[config.mk]
export PLATFORM = asap7
export DESIGN_NAME = branch_predictor
export DESIGN_NICKNAME = d
export VERILOG_FILES = /design/src/rtl/branch_predictor.sv
export SDC_FILE = /design/constraint.sdc
export NUM_CORES = 1
export LEC_CHECK = 0
export BUFFER_PORTS_ARGS = -buffer_cell BUFx2_ASAP7_75t_R
export CAP_MARGIN = 15
export CORE_ASPECT_RATIO = 0.5
export CORE_MARGIN = 0.75
export CORE_UTILIZATION = 60
export CORNER = WC
export DETAILED_ROUTE_END_ITERATION = 16
export GPL_TIMING_DRIVEN = 1
export PLACE_DENSITY = 0.79
export RECOVER_POWER = 50
export SLEW_MARGIN = 20
export SYNTH_ARGS = -nofsm -noshare
export SYNTH_HDL_FRONTEND = slang
export SYNTH_SLANG_ARGS = --single-unit
export TNS_END_PERCENT = 10
[constraint.sdc]
# times in ps, capacitances in fF
create_clock -name clk_i -period 1430 [get_ports clk_i]
set_clock_uncertainty 5 [all_clocks]
set_input_delay 429 -clock clk_i [delete_from_list [all_inputs] [get_ports clk_i]]
set_output_delay 429 -clock clk_i [all_outputs]
set_load 2 [all_outputs]
[src/rtl/branch_predictor.sv]
// Direct-mapped BTB with 2-bit saturating counters: predicts at fetch, learns at execute.
// Define BP_BYPASS_EN to forward a same-cycle update into the lookup result.
//
// state | meaning
// INIT  | clearing one entry per cycle, lookups ignored, updates dropped
// RUN   | table usable, lookups answered, updates applied
module branch_predictor #(
    parameter int XLEN  = 32,
    parameter int IDX_W = 4
) (
    input  logic            clk_i,
    input  logic            rst_i,
    input  logic            flush_i,
    output logic            ready_o,
    input  logic            lk_valid_i,
    input  logic [XLEN-1:0] lk_pc_i,
    output logic            pred_valid_o,
    output logic            pred_hit_o,
    output logic            pred_taken_o,
    output logic [XLEN-1:0] pred_target_o,
    input  logic            upd_valid_i,
    input  logic [XLEN-1:0] upd_pc_i,
    input  logic            upd_taken_i,
    input  logic [XLEN-1:0] upd_target_i
);
    localparam int DEPTH = 1 << IDX_W;
    localparam int TAG_W = XLEN - IDX_W - 2;

    localparam logic [0:0] ST_INIT = 1'b0;
    localparam logic [0:0] ST_RUN  = 1'b1;

    logic [0:0]       state_q;
    logic [IDX_W-1:0] sweep_q;

    logic             valid_q  [DEPTH];
    logic [TAG_W-1:0] tag_q    [DEPTH];
    logic [XLEN-1:0]  target_q [DEPTH];
    logic [1:0]       ctr_q    [DEPTH];

    logic             run;
    logic [IDX_W-1:0] upd_idx, lk_idx;
    logic [TAG_W-1:0] upd_tag, lk_tag;
    logic             upd_fire, upd_hit;
    logic             wr_en;
    logic [1:0]       wr_ctr;
    logic [XLEN-1:0]  wr_target;

    logic             lk_entry_valid;
    logic [TAG_W-1:0] lk_entry_tag;
    logic [1:0]       lk_entry_ctr;
    logic [XLEN-1:0]  lk_entry_target;
    logic             lk_hit, lk_taken;

    logic             unused_pc_bits;

    assign unused_pc_bits = ^{lk_pc_i[1:0], upd_pc_i[1:0]};

    assign run     = (state_q == ST_RUN);
    assign ready_o = run;

    assign upd_idx = upd_pc_i[IDX_W+1:2];
    assign upd_tag = upd_pc_i[XLEN-1:IDX_W+2];
    assign lk_idx  = lk_pc_i[IDX_W+1:2];
    assign lk_tag  = lk_pc_i[XLEN-1:IDX_W+2];

    // Flush takes priority over a coincident update.
    assign upd_fire = run && upd_valid_i && !flush_i;
    assign upd_hit  = valid_q[upd_idx] && (tag_q[upd_idx] == upd_tag);

    always_comb begin
        wr_en     = 1'b0;
        wr_ctr    = ctr_q[upd_idx];
        wr_target = target_q[upd_idx];
        if (upd_fire) begin
            if (upd_hit) begin
                wr_en = 1'b1;
                if (upd_taken_i) begin
                    wr_ctr    = (ctr_q[upd_idx] == 2'b11) ? 2'b11 : ctr_q[upd_idx] + 2'b01;
                    wr_target = upd_target_i;
                end else begin
                    wr_ctr = (ctr_q[upd_idx] == 2'b00) ? 2'b00 : ctr_q[upd_idx] - 2'b01;
                end
            end else if (upd_taken_i) begin
                wr_en     = 1'b1;
                wr_ctr    = 2'b10;
                wr_target = upd_target_i;
            end
        end
    end

    always_ff @(posedge clk_i or posedge rst_i) begin
        if (rst_i) begin
            state_q <= ST_INIT;
            sweep_q <= '0;
        end else if (flush_i) begin
            state_q <= ST_INIT;
            sweep_q <= '0;
        end else if (state_q == ST_INIT) begin
            sweep_q <= sweep_q + IDX_W'(1);
            if (&sweep_q) begin
                state_q <= ST_RUN;
            end
        end
    end

    // Table contents need no reset: the sweep clears them before RUN is reached.
    always_ff @(posedge clk_i) begin
        if (state_q == ST_INIT) begin
            valid_q[sweep_q] <= 1'b0;
            ctr_q[sweep_q]   <= 2'b01;
        end else if (wr_en) begin
            valid_q[upd_idx]  <= 1'b1;
            tag_q[upd_idx]    <= upd_tag;
            ctr_q[upd_idx]    <= wr_ctr;
            target_q[upd_idx] <= wr_target;
        end
    end

    always_comb begin
        lk_entry_valid  = valid_q[lk_idx];
        lk_entry_tag    = tag_q[lk_idx];
        lk_entry_ctr    = ctr_q[lk_idx];
        lk_entry_target = target_q[lk_idx];
`ifdef BP_BYPASS_EN
        if (wr_en && (upd_idx == lk_idx)) begin
            lk_entry_valid  = 1'b1;
            lk_entry_tag    = upd_tag;
            lk_entry_ctr    = wr_ctr;
            lk_entry_target = wr_target;
        end
`endif
    end

    assign lk_hit   = lk_entry_valid && (lk_entry_tag == lk_tag);
    assign lk_taken = lk_hit && lk_entry_ctr[1];

    always_ff @(posedge clk_i or posedge rst_i) begin
        if (rst_i) begin
            pred_valid_o  <= 1'b0;
            pred_hit_o    <= 1'b0;
            pred_taken_o  <= 1'b0;
            pred_target_o <= '0;
        end else begin
            pred_valid_o  <= run && lk_valid_i;
            pred_hit_o    <= run && lk_valid_i && lk_hit;
            pred_taken_o  <= run && lk_valid_i && lk_taken;
            pred_target_o <= (run && lk_valid_i && lk_taken) ? lk_entry_target : '0;
        end
    end

endmodule

# After elaboration in Yosys (flattened, before gate mapping)
# Memory sizes are Yosys's and may differ from the RTL's.
# Cells that the tools add are included.
# W data, S select, Z words.
word_totals:
  reg_bits: 40
  word_cells: 60
  latchBits: 0
  mem_bits_rw: 976
  inputBits: 102
  mem_bits_ro: 0
  output_inout_bits: 36
  n_memories: 4
memory_table:
  columns: ["name", "depth", "width", "read_ports", "rd_clocked_by_memory_dff", "write_ports", "line", "source"]
  rows:
  - ["target_q", 16, 32, 1, 0, 1, "37", "logic [XLEN-1:0] target_q [DEPTH];"]
  - ["tag_q", 16, 26, 2, 0, 1, "36", "logic [TAG_W-1:0] tag_q [DEPTH];"]
  - ["ctr_q", 16, 2, 2, 0, 1, "38", "logic [1:0] ctr_q [DEPTH];"]
  - ["valid_q", 16, 1, 2, 0, 1, "35", "logic valid_q [DEPTH];"]
op_classes:
  bitwise_logic: 0
  n_reduce_logical: 14
  mux: 27
  addsub: 3
  shifts: 0
  n_div: 0
  magnitude_cmp: 0
  eq_ne: 6
  n_mul: 0
op_table:
  columns: ["cell", "n"]
  rows:
  - ["$mux W32", 3]
  - ["$eq A26 B26 Y1", 2]
  - ["$mux W4", 4]
  - ["$mux W2", 7]
  - ["$mux W1", 13]
  - ["$logic_and A1 B1 Y1", 8]
  - ["$add A4 B1 Y4 const B", 1]
  - ["$ne A2 B2 Y1 const B", 2]
  - ["$reduce_and A4 Y1", 1]
  - ["$reduce_and A3 Y1", 1]
  - ["$add A2 B1 Y2 const B", 1]
  - ["$eq A2 B2 Y1 const B", 1]
  - ["$logic_not A2 Y1", 1]
  - ["$reduce_or A2 Y1", 1]
  - ["$sub A2 B1 Y2 const B", 1]
  - ["$logic_not A1 Y1", 1]
  - ["$ne A1 B1 Y1 const B", 1]
  - ["$reduce_or A1 Y1", 1]

# Logic depth before layout (Yosys ltp)
# Gate-level depths: netlist (run 1).
# An unclocked memory read counts as a cell.
logic_depth:
  depth_word: 10
  depth_mapped: 17
  depth_no_buf: 10

# Worst setup path after synthesis (run 1)
# OpenSTA, ideal clock, no wires.
synth_path:
  kind: "input to register"
  from: "in upd_pc_i[3]"
  to: "mem tag_q[3][22] in the netlist's numbering"
  cell_stages: 16
  n_path_buf: 6
  arrival_time_ps: 1052.2
  path_slack_ps: 344.3
  setup_time_ps: 28.5
  t_required_ps: 1396.5
  path_cell_list: "BUFx6f > BUFx6f > BUFx3 > NAND2x1 > OA211x2 > OA211x2 > OR4x1 > AOI211x1 > AND5x1 > AND3x1 > AO21x2 > BUFx12f > BUFx12f > BUFx3 > AND3x1 > AO21x2"
synth_via:
  elab_chain_len: 8
  elab_cells_between_ends: 9
  classes_between: "eq/ne (1); mux (5); reduce/logical (1); memory (2)"
synth_lines:
  columns: ["item", "line", "source"]
  rows:
  - ["from (decl)", "22", "input logic [XLEN-1:0] upd_pc_i,"]
  - ["$mem_v2 Z16 W26", null, null]
  - ["$eq A26 B26 Y1", "68", "assign upd_hit = valid_q[upd_idx] && (tag_q[upd_idx] == upd_tag);"]
  - ["$logic_and A1 B1 Y1", "68", null]
  - ["$mux W1", "75", "if (upd_hit) begin"]
  - ["$mux W1", "74", "if (upd_fire) begin"]
  - ["$mux W1", "111", "end else if (wr_en) begin"]
  - ["$mux W1", "108", "if (state_q == ST_INIT) begin"]
  - ["$mux W1 (implied by the code)", "113", "tag_q[upd_idx] <= upd_tag;"]
  - ["to (decl)", "36", null]
# Parallel ways exist; a longest one is shown, timed or not.

# Final worst setup path (run 1)
layout_path:
  from: "in upd_pc_i[2]"
  to: "mem tag_q[9][14] in the netlist's numbering"
# Same word-level chain as after synthesis.

==> results of run 1 <==
==> sequential cells by signal, summed over array words and instances, names as in the netlist <==
| register | flops |
|---|---|
| ctr_q | 32 |
| pred_hit_o | 1 |
| pred_taken_o | 1 |
| pred_target_o | 32 |
| pred_valid_o | 1 |
| ready_o | 1 |
| sweep_q | 4 |
| tag_q | 416 |
| target_q | 512 |
| valid_q | 16 |
==> final cells by class <==
cell class | instances | area [µm²]
Inverter | 721 | 31.7
Clock inverter | 18 | 2.39
Multi-Input combinational cell | 4308 | 414
Timing Repair Buffer | 301 | 27.3
Sequential cell | 1016 | 300
Clock buffer | 76 | 25.7
Fill cell | 6647 | 508
Tap cell | 287 | 8.37
Tie cell | 40 | 1.75
==> power groups by stage <==
stage	combinational [mW]	clock, mW	sequential (mW)
6_report	0.159	0.557	0.671
5_1_grt	0.164	0.575	0.671
4_1_cts	0.155	0.554	0.672
3_5_place_dp	0.155	0	0.693
3_3_place_gp	0.153	0	0.693
2_1_floorplan	0.132	0	0.693
==> worst max-delay path, stage by stage <==
cell and delay, ps:
BUFx2 73, BUFx2 102, AND2x2 135, OA211x2 71, AO21x1 34, OR4x1 31
AND5x1 68, AND5x1 82, AND3x1 58, AO21x2 53, BUFx6f 54, NAND2x2 48
BUFx6f 55, BUFx10 46, AO21x2 44
==> through the flow <==
stage | hold WS, ps | utilization [%] | std cells
4_1_cts | 73.5 | 61.4 | 6755
5_1_grt | 75.3 | 61.5 | 6767
3_3_place_gp | 71.4 | 59.2 | 6653
6_report | 73.0 | 61.5 | 6767
2_1_floorplan | 69.4 | - | 6699
3_5_place_dp | 73.1 | 59.3 | 6661
==> cells by family after synthesis <==
kind of cell	after synthesis	share of synthesized area (%)
xor+xnor	4	0.0808
other cells	1	0.00551
fa+ha+maj	1	0.0165
simple gates	2278	25.5
flops	1016	37.8
compound gates	2025	26.5
buf+inv	1335	10.1
==> cells in the mapped netlist, types with 2 or more instances <==
cell type / n
OA211x2: 680
OR3x1: 290
DFFASRHQNx1: 40
BUFx12f: 7
XNOR2x2: 4
AOI21x1: 132
OAI22x1: 2
AOI22x1: 7
OA21x2: 153
AND2x2: 46
AND5x1: 23
OAI21x1: 54
NAND3x1: 2
BUFx6f: 11
NAND2x2: 15
OA33x2: 8
OR4x1: 45
AO21x2: 191
DFFHQNx1: 976
BUFx3: 84
INVx1: 721
OA22x2: 6
AND3x1: 515
BUFx4f: 6
OR2x2: 9
BUFx2: 506
AND4x1: 22
AO221x1: 20
AOI211x1: 5
AO21x1: 765
NOR3x1: 7
NOR2x1: 634
NAND2x1: 668
==> worst max-delay path by stage <==
| stage | cells after the start | start | slack [ps] | endpoint |
|---|---|---|---|---|
| CTS | 14 | upd_pc_i[2] | 215 | ctr_q[4][0] |
| detailed placement | 13 | upd_pc_i[2] | 85 | tag_q[9][10] |
| global placement | 13 | upd_pc_i[2] | 84 | tag_q[12][23] |
| finish | 15 | upd_pc_i[2] | 118 | tag_q[9][14] |
| floorplan | 16 | upd_pc_i[3] | 344 | tag_q[3][22] |
| global route | 15 | upd_pc_i[2] | 130 | tag_q[9][6] |
==> per-layer routing <==
metal	share of wire [%]	vias to the layer above	wire length (µm)	GRT usage [%]
M7	0.034	-	7	0
M6	0.067	4	14	0
M5	3.2	18	664	3.33
M4	17	562	3600	4.78
M3	48	5484	10100	34.9
M2	31	32600	6530	39.1
M1	-	22000	-	-
==> impl.org, run 1 <==
** Power and ir drop
- Combinational cells account for 11.5% of the total power.
- Clock power share :: ~40%
- Maximum vdd ir drop :: 1490 µV
- Switching power summed over all nets :: 0.329 mW
- Internal power summed over all cells :: 1.05 mW
- Cell Pwr Density :: around 1700 nW/µm²
- Net switching is 23.7% of the power.
- The design draws 1.39 mW.
- Leak Pwr :: between 10,000 and 15,000 nW
- In this run, flip-flops and latches consume about 48% of the power.

** Floorplanning
- Once the floorplan was initialized, standard cells occupied 60.2% of the core.
- 138 I/O pins were placed.
- The core region is between 1000 and 1500 µm².
- The floorplan step set the die width to 52.9 µm.
- Row generation in the floorplan step produced 95 rows.
- Die extent in y :: 27.2 µm
- Area of the die :: ~1400 µm²

** Drt
- Once detail routing completed, the nets flagged for antenna violations numbered 0.
- For this block, the initial DRC count from the detailed router was between 2,000 and 2,500.
- Across all layers, the routed design uses 60,700 vias.
- Average via count per standard cell :: ~9
- After detailed routing, the average wire length per cell comes to 3.09 µm.
- After detailed routing, the total wire length is 20,900 µm.
- Before antenna repair, the detailed router went through 6 iterations.
- Remaining design rule violation count :: 0

** Global route
- Global route total overflow :: 0
- Entering global routing, the biggest net connects just under 100 pins.
- Number of global-route vias before repair :: 52,600
- First-pass GRT wire length :: 30,300 µm
- In the global route stage, overall resource usage came out at 16.9%.

** Place
- Detailed placement ended at an HPWL of 12,400 µm.
- Placed instance area :: 782 µm²
- The congestion estimate from routability-driven global placement came to a little under 0.6.
- Input/output buffers :: approximately 130
- Timing analysis after detailed placement gives a worst setup slack of 85.4 ps.

** Clock network
- The root buffer cell chosen for the clock tree is BUFx16f.
- Counting every sink on the clock net gives 1,016.
- For this design, the CTS-stage hold fixing added 0 buffers.
- TritonCTS built the clock tree.
- Once the clock tree was built, the resizer swapped 0 gates to a different size.
- Number of levels the H-tree was split into :: 2
- TritonCTS buffer count :: 50
- The longest clock path from root to sink contains 3 buffers.
- For the worst-skew pair, the clock arrives at the later sink with an insertion delay of 133 ps.
- After clock tree synthesis, the clock-pin slew on the worst setup and hold paths is 23 ps.
- After clock tree synthesis, the setup repair step added 0 buffers.

** Hold path
- The worst hold path terminates at valid_q[8].
- Worst hold path class :: flop to flop
- The worst hold path begins at valid_q[8].
- Counting instances, the worst hold path has a depth of 1.

** STA
- For this run, the top clock speed supported by timing is between 700 and 800 MHz.
- Clock period minus final worst setup slack :: 1312 ps
- The number of hold violations in the final report came to 0.
- RSZ-0062 raised after global routing :: false
- Measured against its own limit, the worst slew margin works out to -70.5%.
- Adding up every negative setup slack in the final design gives 0 ps.
- Of the available clock period, the critical path in the final layout requires 91.8%.
- Worst-margin pin slew :: roughly 550 ps
- Max Transition Viols Final :: just over 700
- After layout, the worst setup slack is approximately 120 ps.
- Setup violations remaining at the end of the flow were counted as 0.

** Synthesis
- Each instance of the synthesized netlist takes up on average ~0.12 µm².
- For this run, the number of Yosys warnings is 1.
- Library cell with the largest summed area after synthesis :: DFFHQNx1
- Synthesis inferred 1,016 register bits.
- Number of instances in the synthesized netlist :: 6,660
- In this run the biggest area consumer among cell types represents 35.9% of the synthesized area.
- For this run, the register share of the synthesized area comes to 37.8%.
- Yosys attributes the largest share of cell area to DFFHQNx1 36%, OA211x2 10%, AO21x1 8.4%.
- Summing every instance area after synthesis gives ~790 µm².
- For this run, the leading register cell type out of synthesis is DFFHQNx1.
- Of all flip-flops after synthesis, the portion carrying an async set or reset was 3.94%.
- Unique masters post-synth :: 39

** Layout
- Total Nets Final :: 6,540
- Commonest cells after routing, fill and taps aside :: 976 x DFFHQNx1, 765 x AO21x1, 716 x INVx1
- Final non-filler cell area :: 811 µm²
- Most common cell after layout, fill and taps aside :: DFFHQNx1
- The repair_antennas step left the layout with diodes totalling 0.
- Of the cells placed in the final design, the portion with a size suffix greater than 1 is a little under a quarter.
- Area Overhead vs Synth :: 2.17%

** Worst setup path
- Depth of the worst register-to-register path :: 9
- Worst Setup Start Kind :: input port
- Data on the critical path is required at its endpoint by 1540 ps.
- In this run the worst path has a maximum fanout of 22.
- Worst reg2reg path endpoint :: target_q[6][9]
- Worst setup EP type :: flop
- STA puts the critical path data arrival time at 1422 ps.
- The startpoint identified for the worst register-to-register timing path is ready_o.
- The setup check on the worst reg-to-reg path leaves a slack of 561 ps.
- The critical path is of the input port to flop type.

** Run status
- Status :: complete, but fails checks
- The final reports fail on max-slew violations.

** Flow run
- Max-cap violations in this run came to 0.
Power figures use the tool's default switching activity.
==> run 2, diff against run 1 <==
BUFFER_PORTS_ARGS = -buffer_cell BUFx4_ASAP7_75t_R   (was -buffer_cell BUFx2_ASAP7_75t_R)
CORE_UTILIZATION = 35   (was 60)
PLACE_DENSITY = default   (was 0.79)
==> impl.org, run 2 (same netlist as run 1, synthesis figures left out) <==
** Layout
- Total Nets Final :: 6,577 (was 6,540)
- Area Overhead vs Synth :: 3.85% (was 2.17%)
- Number of flip-flops in the largest register :: 512 (unchanged)
- The register containing the most flip-flops in the final layout is target_q (unchanged).
- The final-layout fill cell count was 10,900 (was 6,647).
- Proportion of layout cells with a drive suffix above 1 :: 23.8% (was 23.4%)
- Registers with the most flip-flops: target_q: 512 flops, tag_q: 416 flops (unchanged).
- Commonest cells after routing, fill and taps aside: 976 x DFFHQNx1, 765 x AO21x1, 716 x INVx1 (unchanged).
- Final Util :: 36.6% (was 61.5%)
- Number of antenna repair diodes :: 0 (unchanged)
- Most common cell after layout, fill and taps aside :: DFFHQNx1 (unchanged)

** Floorplanning
- Number of core rows :: 124 (was 95)
- The die footprint came to 2420 µm² (was 1440 µm²).
- I/O pin count :: 138 (unchanged)
- Core footprint :: 2250 µm² (was 1320 µm²)
- The starting utilization of the core area came to 35.2% (was 60.2%).
- The horizontal die dimension is 68.8 µm (was 52.9 µm).
- Die extent in y :: 35.2 µm (was 27.2 µm)

** Clock network
- Clock latency on the worst-skew pair :: 137 ps (was 133 ps)
- The number of buffers created by CTS came to 54 (was 50).
- CTS root buffer :: BUFx16f (unchanged)
- The post-cts sizing count was 0 (unchanged).
- Number of clock sinks :: 1,016 (unchanged)
- Number of setup buffers added after CTS :: 0 (unchanged)
- The total of hold buffers inserted after clock tree synthesis came to 0 (unchanged).
- The maximum clock insertion buffer count is 3 (unchanged).
- The clock tree from TritonCTS is built (unchanged).
- The clock-pin transition on the worst setup and hold timing paths came to 22 ps (was 23 ps).
- Number of levels the H-tree was split into :: 2 (unchanged)

** Worst setup path
- The required time of the worst setup path is 1543 ps (was 1540 ps).
- The endpoint kind of the worst setup timing path was a flop (unchanged).
- Depth of the worst register-to-register path :: 7 (was 9)
- Critical path cell sequence :: BUFx12 > BUFx2 > BUFx2 > NAND2x1 > OA211x2 > OR3x1 > AND4x1 > AOI21x1 > AND5x1 > AND4x2 > AO21x2 > BUFx5 > NAND2x2 > BUFx6f > BUFx6f > BUFx6f > AO21x2 (was BUFx2 > BUFx2 > AND2x2 > OA211x2 > AO21x1 > OR4x1 > AND5x1 > AND5x1 > AND3x1 > AO21x2 > BUFx6f > NAND2x2 > BUFx6f > BUFx10 > AO21x2)
- Peak fanout along the critical path :: 43 (was 22)
- Most Frequent Cell on Critical Path :: BUFx6f
- The stage delay of the slowest cell on the critical path is 168 ps (was 135 ps).
- CP max-delay cell :: BUFx2 (was AND2x2)
- The data arrival time at the worst-slack endpoint came to 1457 ps (was 1422 ps).
- The number of buffers and inverters on the critical path was 7 (was 5).
- Largest delay contributor family on the critical path :: buffers and inverters (was simple AND/OR/NAND/NOR gates)
- The critical path depth in cells is 17 (was 15).
- Critical path class :: input port to flop (unchanged)
- Worst Setup Start Kind :: input port (unchanged)

** Flow run
- Maximum capacitance violations :: 0 (unchanged)

** Drt
- Total wire length after detailed routing :: 22,800 µm (was 20,900 µm)
- Routed len/inst :: 3.30 µm (was 3.09 µm)
- Routed Antenna Nets :: 0 (unchanged)
- Average via count per standard cell :: 8.72 (was 8.97)
- The via count of the routed design came to 60,100 (was 60,700).
- Remaining design rule violation count :: 0 (unchanged)
- The number of search-and-repair iterations in the first detailed-routing pass came to 4 (was 6).
- The starting DRC count in detailed routing was 1,658 (was 2,059).

** Power and ir drop
- The switching power share of the total came to 23.3% (was 23.7%).
- The power density over cell area came to 1740 nW/µm² (was 1710 nW/µm²).
- The net load switching power came to 0.334 mW (was 0.329 mW).
- The relative contribution of combinational cells to total power was 11.4% (was 11.5%).
- The total leakage power came to 10,400 nW (was 10,100 nW).
- Seq pwr share :: 46.8% (was 48.4%)
- The internal power consumption was 1.09 mW (was 1.05 mW).
- Clock power share :: 41.8% (was 40.2%)
- Maximum vdd ir drop :: 1090 µV (was 1490 µV)

** Place
- Final RePlAce weighted congestion :: 0.591 (was 0.596)
- Input/output buffers :: 133 (unchanged)
- The setup slack at placement was 29.7 ps (was 85.4 ps).
- The placed wire-length estimate after detailed placement is 13,700 µm (was 12,400 µm).

** Hold path
- The path type of the worst min-delay path was flop to flop (unchanged).
- The cell count of the worst hold path came to 1 (unchanged).

** Global route
- The overall routing resource usage is 10.9% (was 16.9%).
- Number of global-route vias before repair :: 49,000 (was 52,600)
- First-pass GRT wire length :: 31,800 µm (was 30,300 µm)
- The largest net degree at the start of global routing was 90 (was 99).
- Global route total overflow :: 0 (unchanged)

** STA
- The number of slew-limit violations in the final report is 514 (was 715).
- The post-route worst hold slack was 72.0 ps (was 73.0 ps).
- Worst setup margin :: 85.2 ps (was 118 ps)
- The number of hold violations in the final report came to 0 (unchanged).
- Rel. slew slack :: -71.8% (was -70.5%)
- The final critical delay including setup and external delays came to 1345 ps (was 1312 ps).
- Part of the cycle the worst path needs :: 94.0% (was 91.8%)
- Final setup viols :: 0 (unchanged)
- The highest achievable clock rate came to 744 MHz (was 762 MHz).
- Worst-margin pin slew :: 550 ps (was 545 ps)
- Setup TNS Final :: 0 ps (unchanged)
- RSZ-0062 raised after global routing: false (unchanged).

** Run status
- Status :: complete, but fails checks (unchanged)
- Violations in the final reports: max-slew violations (unchanged).
## run 2: changes by cell type in the layout (fill, tap and decap cells not counted), sizes merged
cell     before  now
INV         736  726
CKINVDC       3    2
BUF         377  427
## run 2: final timing paths
path | end | from | slack (ps)
min reg2reg | valid_q[12] | valid_q[12] | 72
max | tag_q[0][5] | upd_pc_i[3] | 85
min in group asynchronous | pred_target_o[30] | rst_i | 398
max reg2reg | target_q[3][19] | ready_o | 548
max in group asynchronous | pred_target_o[4] | rst_i | 796
min | valid_q[12] | valid_q[12] | 72
## run 2: stage by stage
stage	area, µm²	cells	power, mW
after floorplan	795	6699	0.825
after global placement	789	6763	0.854
after detailed placement	790	6772	0.854
final	824	6893	1.43
after global routing	824	6893	1.46
after CTS	821	6872	1.43
## run 2: power groups by stage
stage | Sequential [mW] | Combinational, mW | Clock, mW
after CTS | 0.672 | 0.161 | 0.602
after global placement | 0.693 | 0.161 | 0
final | 0.671 | 0.164 | 0.599
after detailed placement | 0.693 | 0.161 | 0
after floorplan | 0.693 | 0.132 | 0
after global routing | 0.671 | 0.170 | 0.622
## run 2: layer usage
| layer | up-vias | global-route usage (%) | wire, µm |
|---|---|---|---|
| M1 | 22100 | - | - |
| M3 | 3859 | 21.6 | 10700 |
| M5 | 0 | 1.62 | 526 |
| M4 | 317 | 2.58 | 2560 |
| M2 | 33800 | 26.9 | 8990 |
| M6 | 0 | 0 | 0 |
| M7 | - | 0 | 0 |
## run 2: worst register-to-register path, stage delays in order (launching register included)
cell and delay (ps):
DFFASRHQNx1 126, INVx1 56, AND3x1 73, AND2x2 90, AND4x1 144, BUFx2 221, NOR2x1 107, AO21x1 45
## run 2: layout make-up
class	count	area, µm²	area share, %
repair buffers	334	35.6	4.32
well taps	374	10.9	1.32
multi-input cells	4308	414	50.2
flip-flops and latches	1016	300	36.4
clock buffers	93	29.4	3.57
tie cells	40	1.75	0.212
inverters	721	31.7	3.85
clock inverters	7	1.12	0.136
==> run 3, diff against run 2 <==
CORE_ASPECT_RATIO = default   (was 0.5)
==> impl.org, run 3 (same netlist as run 1, synthesis figures left out) <==
** Drt
- Number of search-and-repair iterations in the first detailed-routing pass :: 4 (unchanged)
- The per-cell routed wire length is 3.22 µm (was 3.30 µm).
- Remaining design rule violation count :: 0 (unchanged)
- Average via count per standard cell :: 8.64 (was 8.72)
- The via count of the routed design came to 60,300 (was 60,100).
- The remaining antenna violation count is 0 (unchanged).
- The routed wire length is 22,500 µm (was 22,800 µm).
- The starting DRC count in detailed routing is 1,508 (was 1,658).

** Clock network
- The maximum clock insertion buffer count was 3 (unchanged).
- The post-cts sizing count is 0 (unchanged).
- The source-to-sink clock delay at the later pin of the worst-skew pair was 146 ps (was 137 ps).
- CTS tree :: built (unchanged)
- The clock-pin transition on the worst setup and hold timing paths was 23 ps (was 22 ps).
- TritonCTS buffer count :: 58 (was 54)
- Number of clock sinks :: 1,016 (unchanged)
- The number of levels in the clock H-tree came to 2 (unchanged).
- The buffer cell driving the clock tree root was BUFx16f (unchanged).
- Hold buffer count at cts :: 0 (unchanged)
- Number of setup buffers added after CTS :: 0 (unchanged)

** STA
- RSZ-0062 raised after global routing :: false (unchanged)
- Clock period minus final worst setup slack :: 1265 ps (was 1345 ps)
- Final setup viols :: 0 (unchanged)
- Setup TNS Final :: 0 ps (unchanged)
- The number of slew-limit violations in the final report was 531 (was 514).
- Final-report hold violation count :: 0 (unchanged)
- Rel. slew slack :: -71.0% (was -71.8%)
- Worst setup margin :: 165 ps (was 85.2 ps)
- Part of the cycle the worst path needs :: 88.4% (was 94.0%)
- Worst-margin pin slew :: 547 ps (was 550 ps)
- The post-route worst hold slack is 72.4 ps (was 72.0 ps).
- Fmax :: 791 MHz (was 744 MHz)

** Global route
- Number of global-route vias before repair :: 50,800 (was 49,000)
- Overall Global Routing Usage :: 10.7% (was 10.9%)
- Largest net degree at the start of global routing :: 86 (was 90)
- Global route total overflow :: 0 (unchanged)
- First-pass GRT wire length :: 31,900 µm (was 31,800 µm)

** Place
- Post-place setup slack :: 97.8 ps (was 29.7 ps)
- Input/output buffers :: 133 (unchanged)
- Detailed-placement wirelength estimate :: 13,800 µm (was 13,700 µm)
- Final RePlAce weighted congestion :: 0.588 (was 0.591)
- The post-placement cell area was 796 µm² (was 790 µm²).
- Placed instance count :: 6,867 (was 6,772)

** Layout
- Proportion of layout cells with a drive suffix above 1 :: 24.1% (was 23.8%)
- The post-layout utilization of the core came to 36.7% (was 36.6%).
- The final-layout fill cell count was 10,600 (was 10,900).
- The number of flip-flops under the largest register name is 512 (unchanged).
- Register with the most flip-flops :: target_q (unchanged)
- The sequential cell area was 300 µm² (unchanged).
- Final non-filler cell area :: 830 µm² (was 824 µm²)
- The multi-input combinational cell area was 414 µm² (unchanged).
- The net count of the finished layout came to 6,596 (was 6,577).
- Number of antenna repair diodes :: 0 (unchanged)
- Most common cell after layout, fill and taps aside :: DFFHQNx1 (unchanged)
- The non-filler instance count after layout was 6,981 (was 6,893).
- Area Overhead vs Synth :: 4.58% (was 3.85%)
- Commonest cells after routing, fill and taps aside: 976 x DFFHQNx1, 765 x AO21x1, 715 x INVx1 (was 976 x DFFHQNx1, 765 x AO21x1, 716 x INVx1).
- Registers with the most flip-flops: target_q: 512 flops, tag_q: 416 flops (unchanged).

** Power and ir drop
- Post-layout power :: 1.48 mW (was 1.43 mW)
- The power density over cell area is 1780 nW/µm² (was 1740 nW/µm²).
- The maximum ir drop on the vdd rail was 1550 µV (was 1090 µV).
- The total leakage power was 10,500 nW (was 10,400 nW).

** Worst setup path
- Critical path cell sequence :: BUFx12 > BUFx2 > NAND2x1 > OA211x2 > OA211x2 > OR4x1 > AOI211x1 > AND5x1 > AND3x1 > AO21x2 > BUFx6f > BUFx6f > AND3x1 > AO21x2 (was BUFx12 > BUFx2 > BUFx2 > NAND2x1 > OA211x2 > OR3x1 > AND4x1 > AOI21x1 > AND5x1 > AND4x2 > AO21x2 > BUFx5 > NAND2x2 > BUFx6f > BUFx6f > BUFx6f > AO21x2)
- The number of buffers and inverters on the critical path was 4 (was 7).
- The type of the worst setup path was input port to flop (unchanged).
- CP max-delay cell :: BUFx2 (unchanged)
- The required time of the worst setup path came to 1531 ps (was 1543 ps).
- Peak fanout along the critical path :: 66 (was 43)
- Worst path max stage delay :: 189 ps (was 168 ps)
- The family with the most delay on the worst path was buffers and inverters (unchanged).
- Data arrival time of the worst path :: 1365 ps (was 1457 ps)
- Worst setup EP type :: flop (unchanged)
- Worst Setup Start Kind :: input port (unchanged)
- R2r setup slk :: 572 ps (was 548 ps)

** Floorplanning
- Number of core rows :: 176 (was 124)
- The number of placed I/O pins is 138 (unchanged).
- Starting density of the core :: 35.1% (was 35.2%)
- Die width :: 49.1 µm (was 68.8 µm)
- The area of the core is 2260 µm² (was 2250 µm²).
- Area of the die :: 2410 µm² (was 2420 µm²)
- Die extent in y :: 49.1 µm (was 35.2 µm)

** Flow run
- Maximum capacitance violations :: 0 (unchanged)

** Run status
- Violations in the final reports: max-slew violations (unchanged).
- Status :: complete, but fails checks (unchanged)

** Hold path
- Worst hold path class :: flop to flop (unchanged)
-- run 3: cell count changes in the layout (fill, tap and decap cells not counted), moves of 4 or more --
cell	before	now
BUFx10	20	8
BUFx16f	12	8
BUFx2	109	104
BUFx24	53	61
BUFx3	27	40
BUFx5	24	17
BUFx6f	37	58
INVx3	6	10
-- run 3: power breakdown --
group / internal [mW] / switching [mW]
combinational: 0.0691 / 0.0881
sequential: 0.663 / 0.00584
clock: 0.391 / 0.248
total: 1.12 / 0.342
-- run 3: final cells by class --
| type | count | share of cell area, % |
|---|---|---|
| tie | 40 | 0.211 |
| tap | 441 | 1.55 |
| multi-input combinational | 4308 | 49.9 |
| clock buffer | 91 | 3.79 |
| clock inverter | 15 | 0.251 |
| sequential | 1016 | 36.1 |
| inverter | 721 | 3.82 |
| timing repair buffer | 349 | 4.39 |
-- run 3: worst reg2reg max path: stages, from the launching register on --
cell,delay (ps)
DFFASRHQNx1,128
INVx1,60
AND3x1,76
AND2x2,92
AND3x1,147
BUFx2,210
NOR2x1,75
AO21x1,43
-- run 3: worst paths after layout --
path                       cells after the start   startpoint                to
max in group asynchronous                      3        rst_i        sweep_q[0]
setup / recovery                              14  upd_pc_i[3]      tag_q[10][5]
hold reg to reg                                1   valid_q[9]        valid_q[9]
min in group asynchronous                      2        rst_i  pred_target_o[6]
setup reg to reg                               7      ready_o   target_q[10][8]
hold / removal                                 1   valid_q[9]        valid_q[9]
-- run 3: routing by layer --
layer	track usage [%]	vias up	wire length [µm]
M7	0	-	0
M6	0	0	0
M5	1.48	2	442
M4	2.87	309	2860
M3	21.2	4227	10500
M2	26.5	33600	8680
M1	-	22100	-
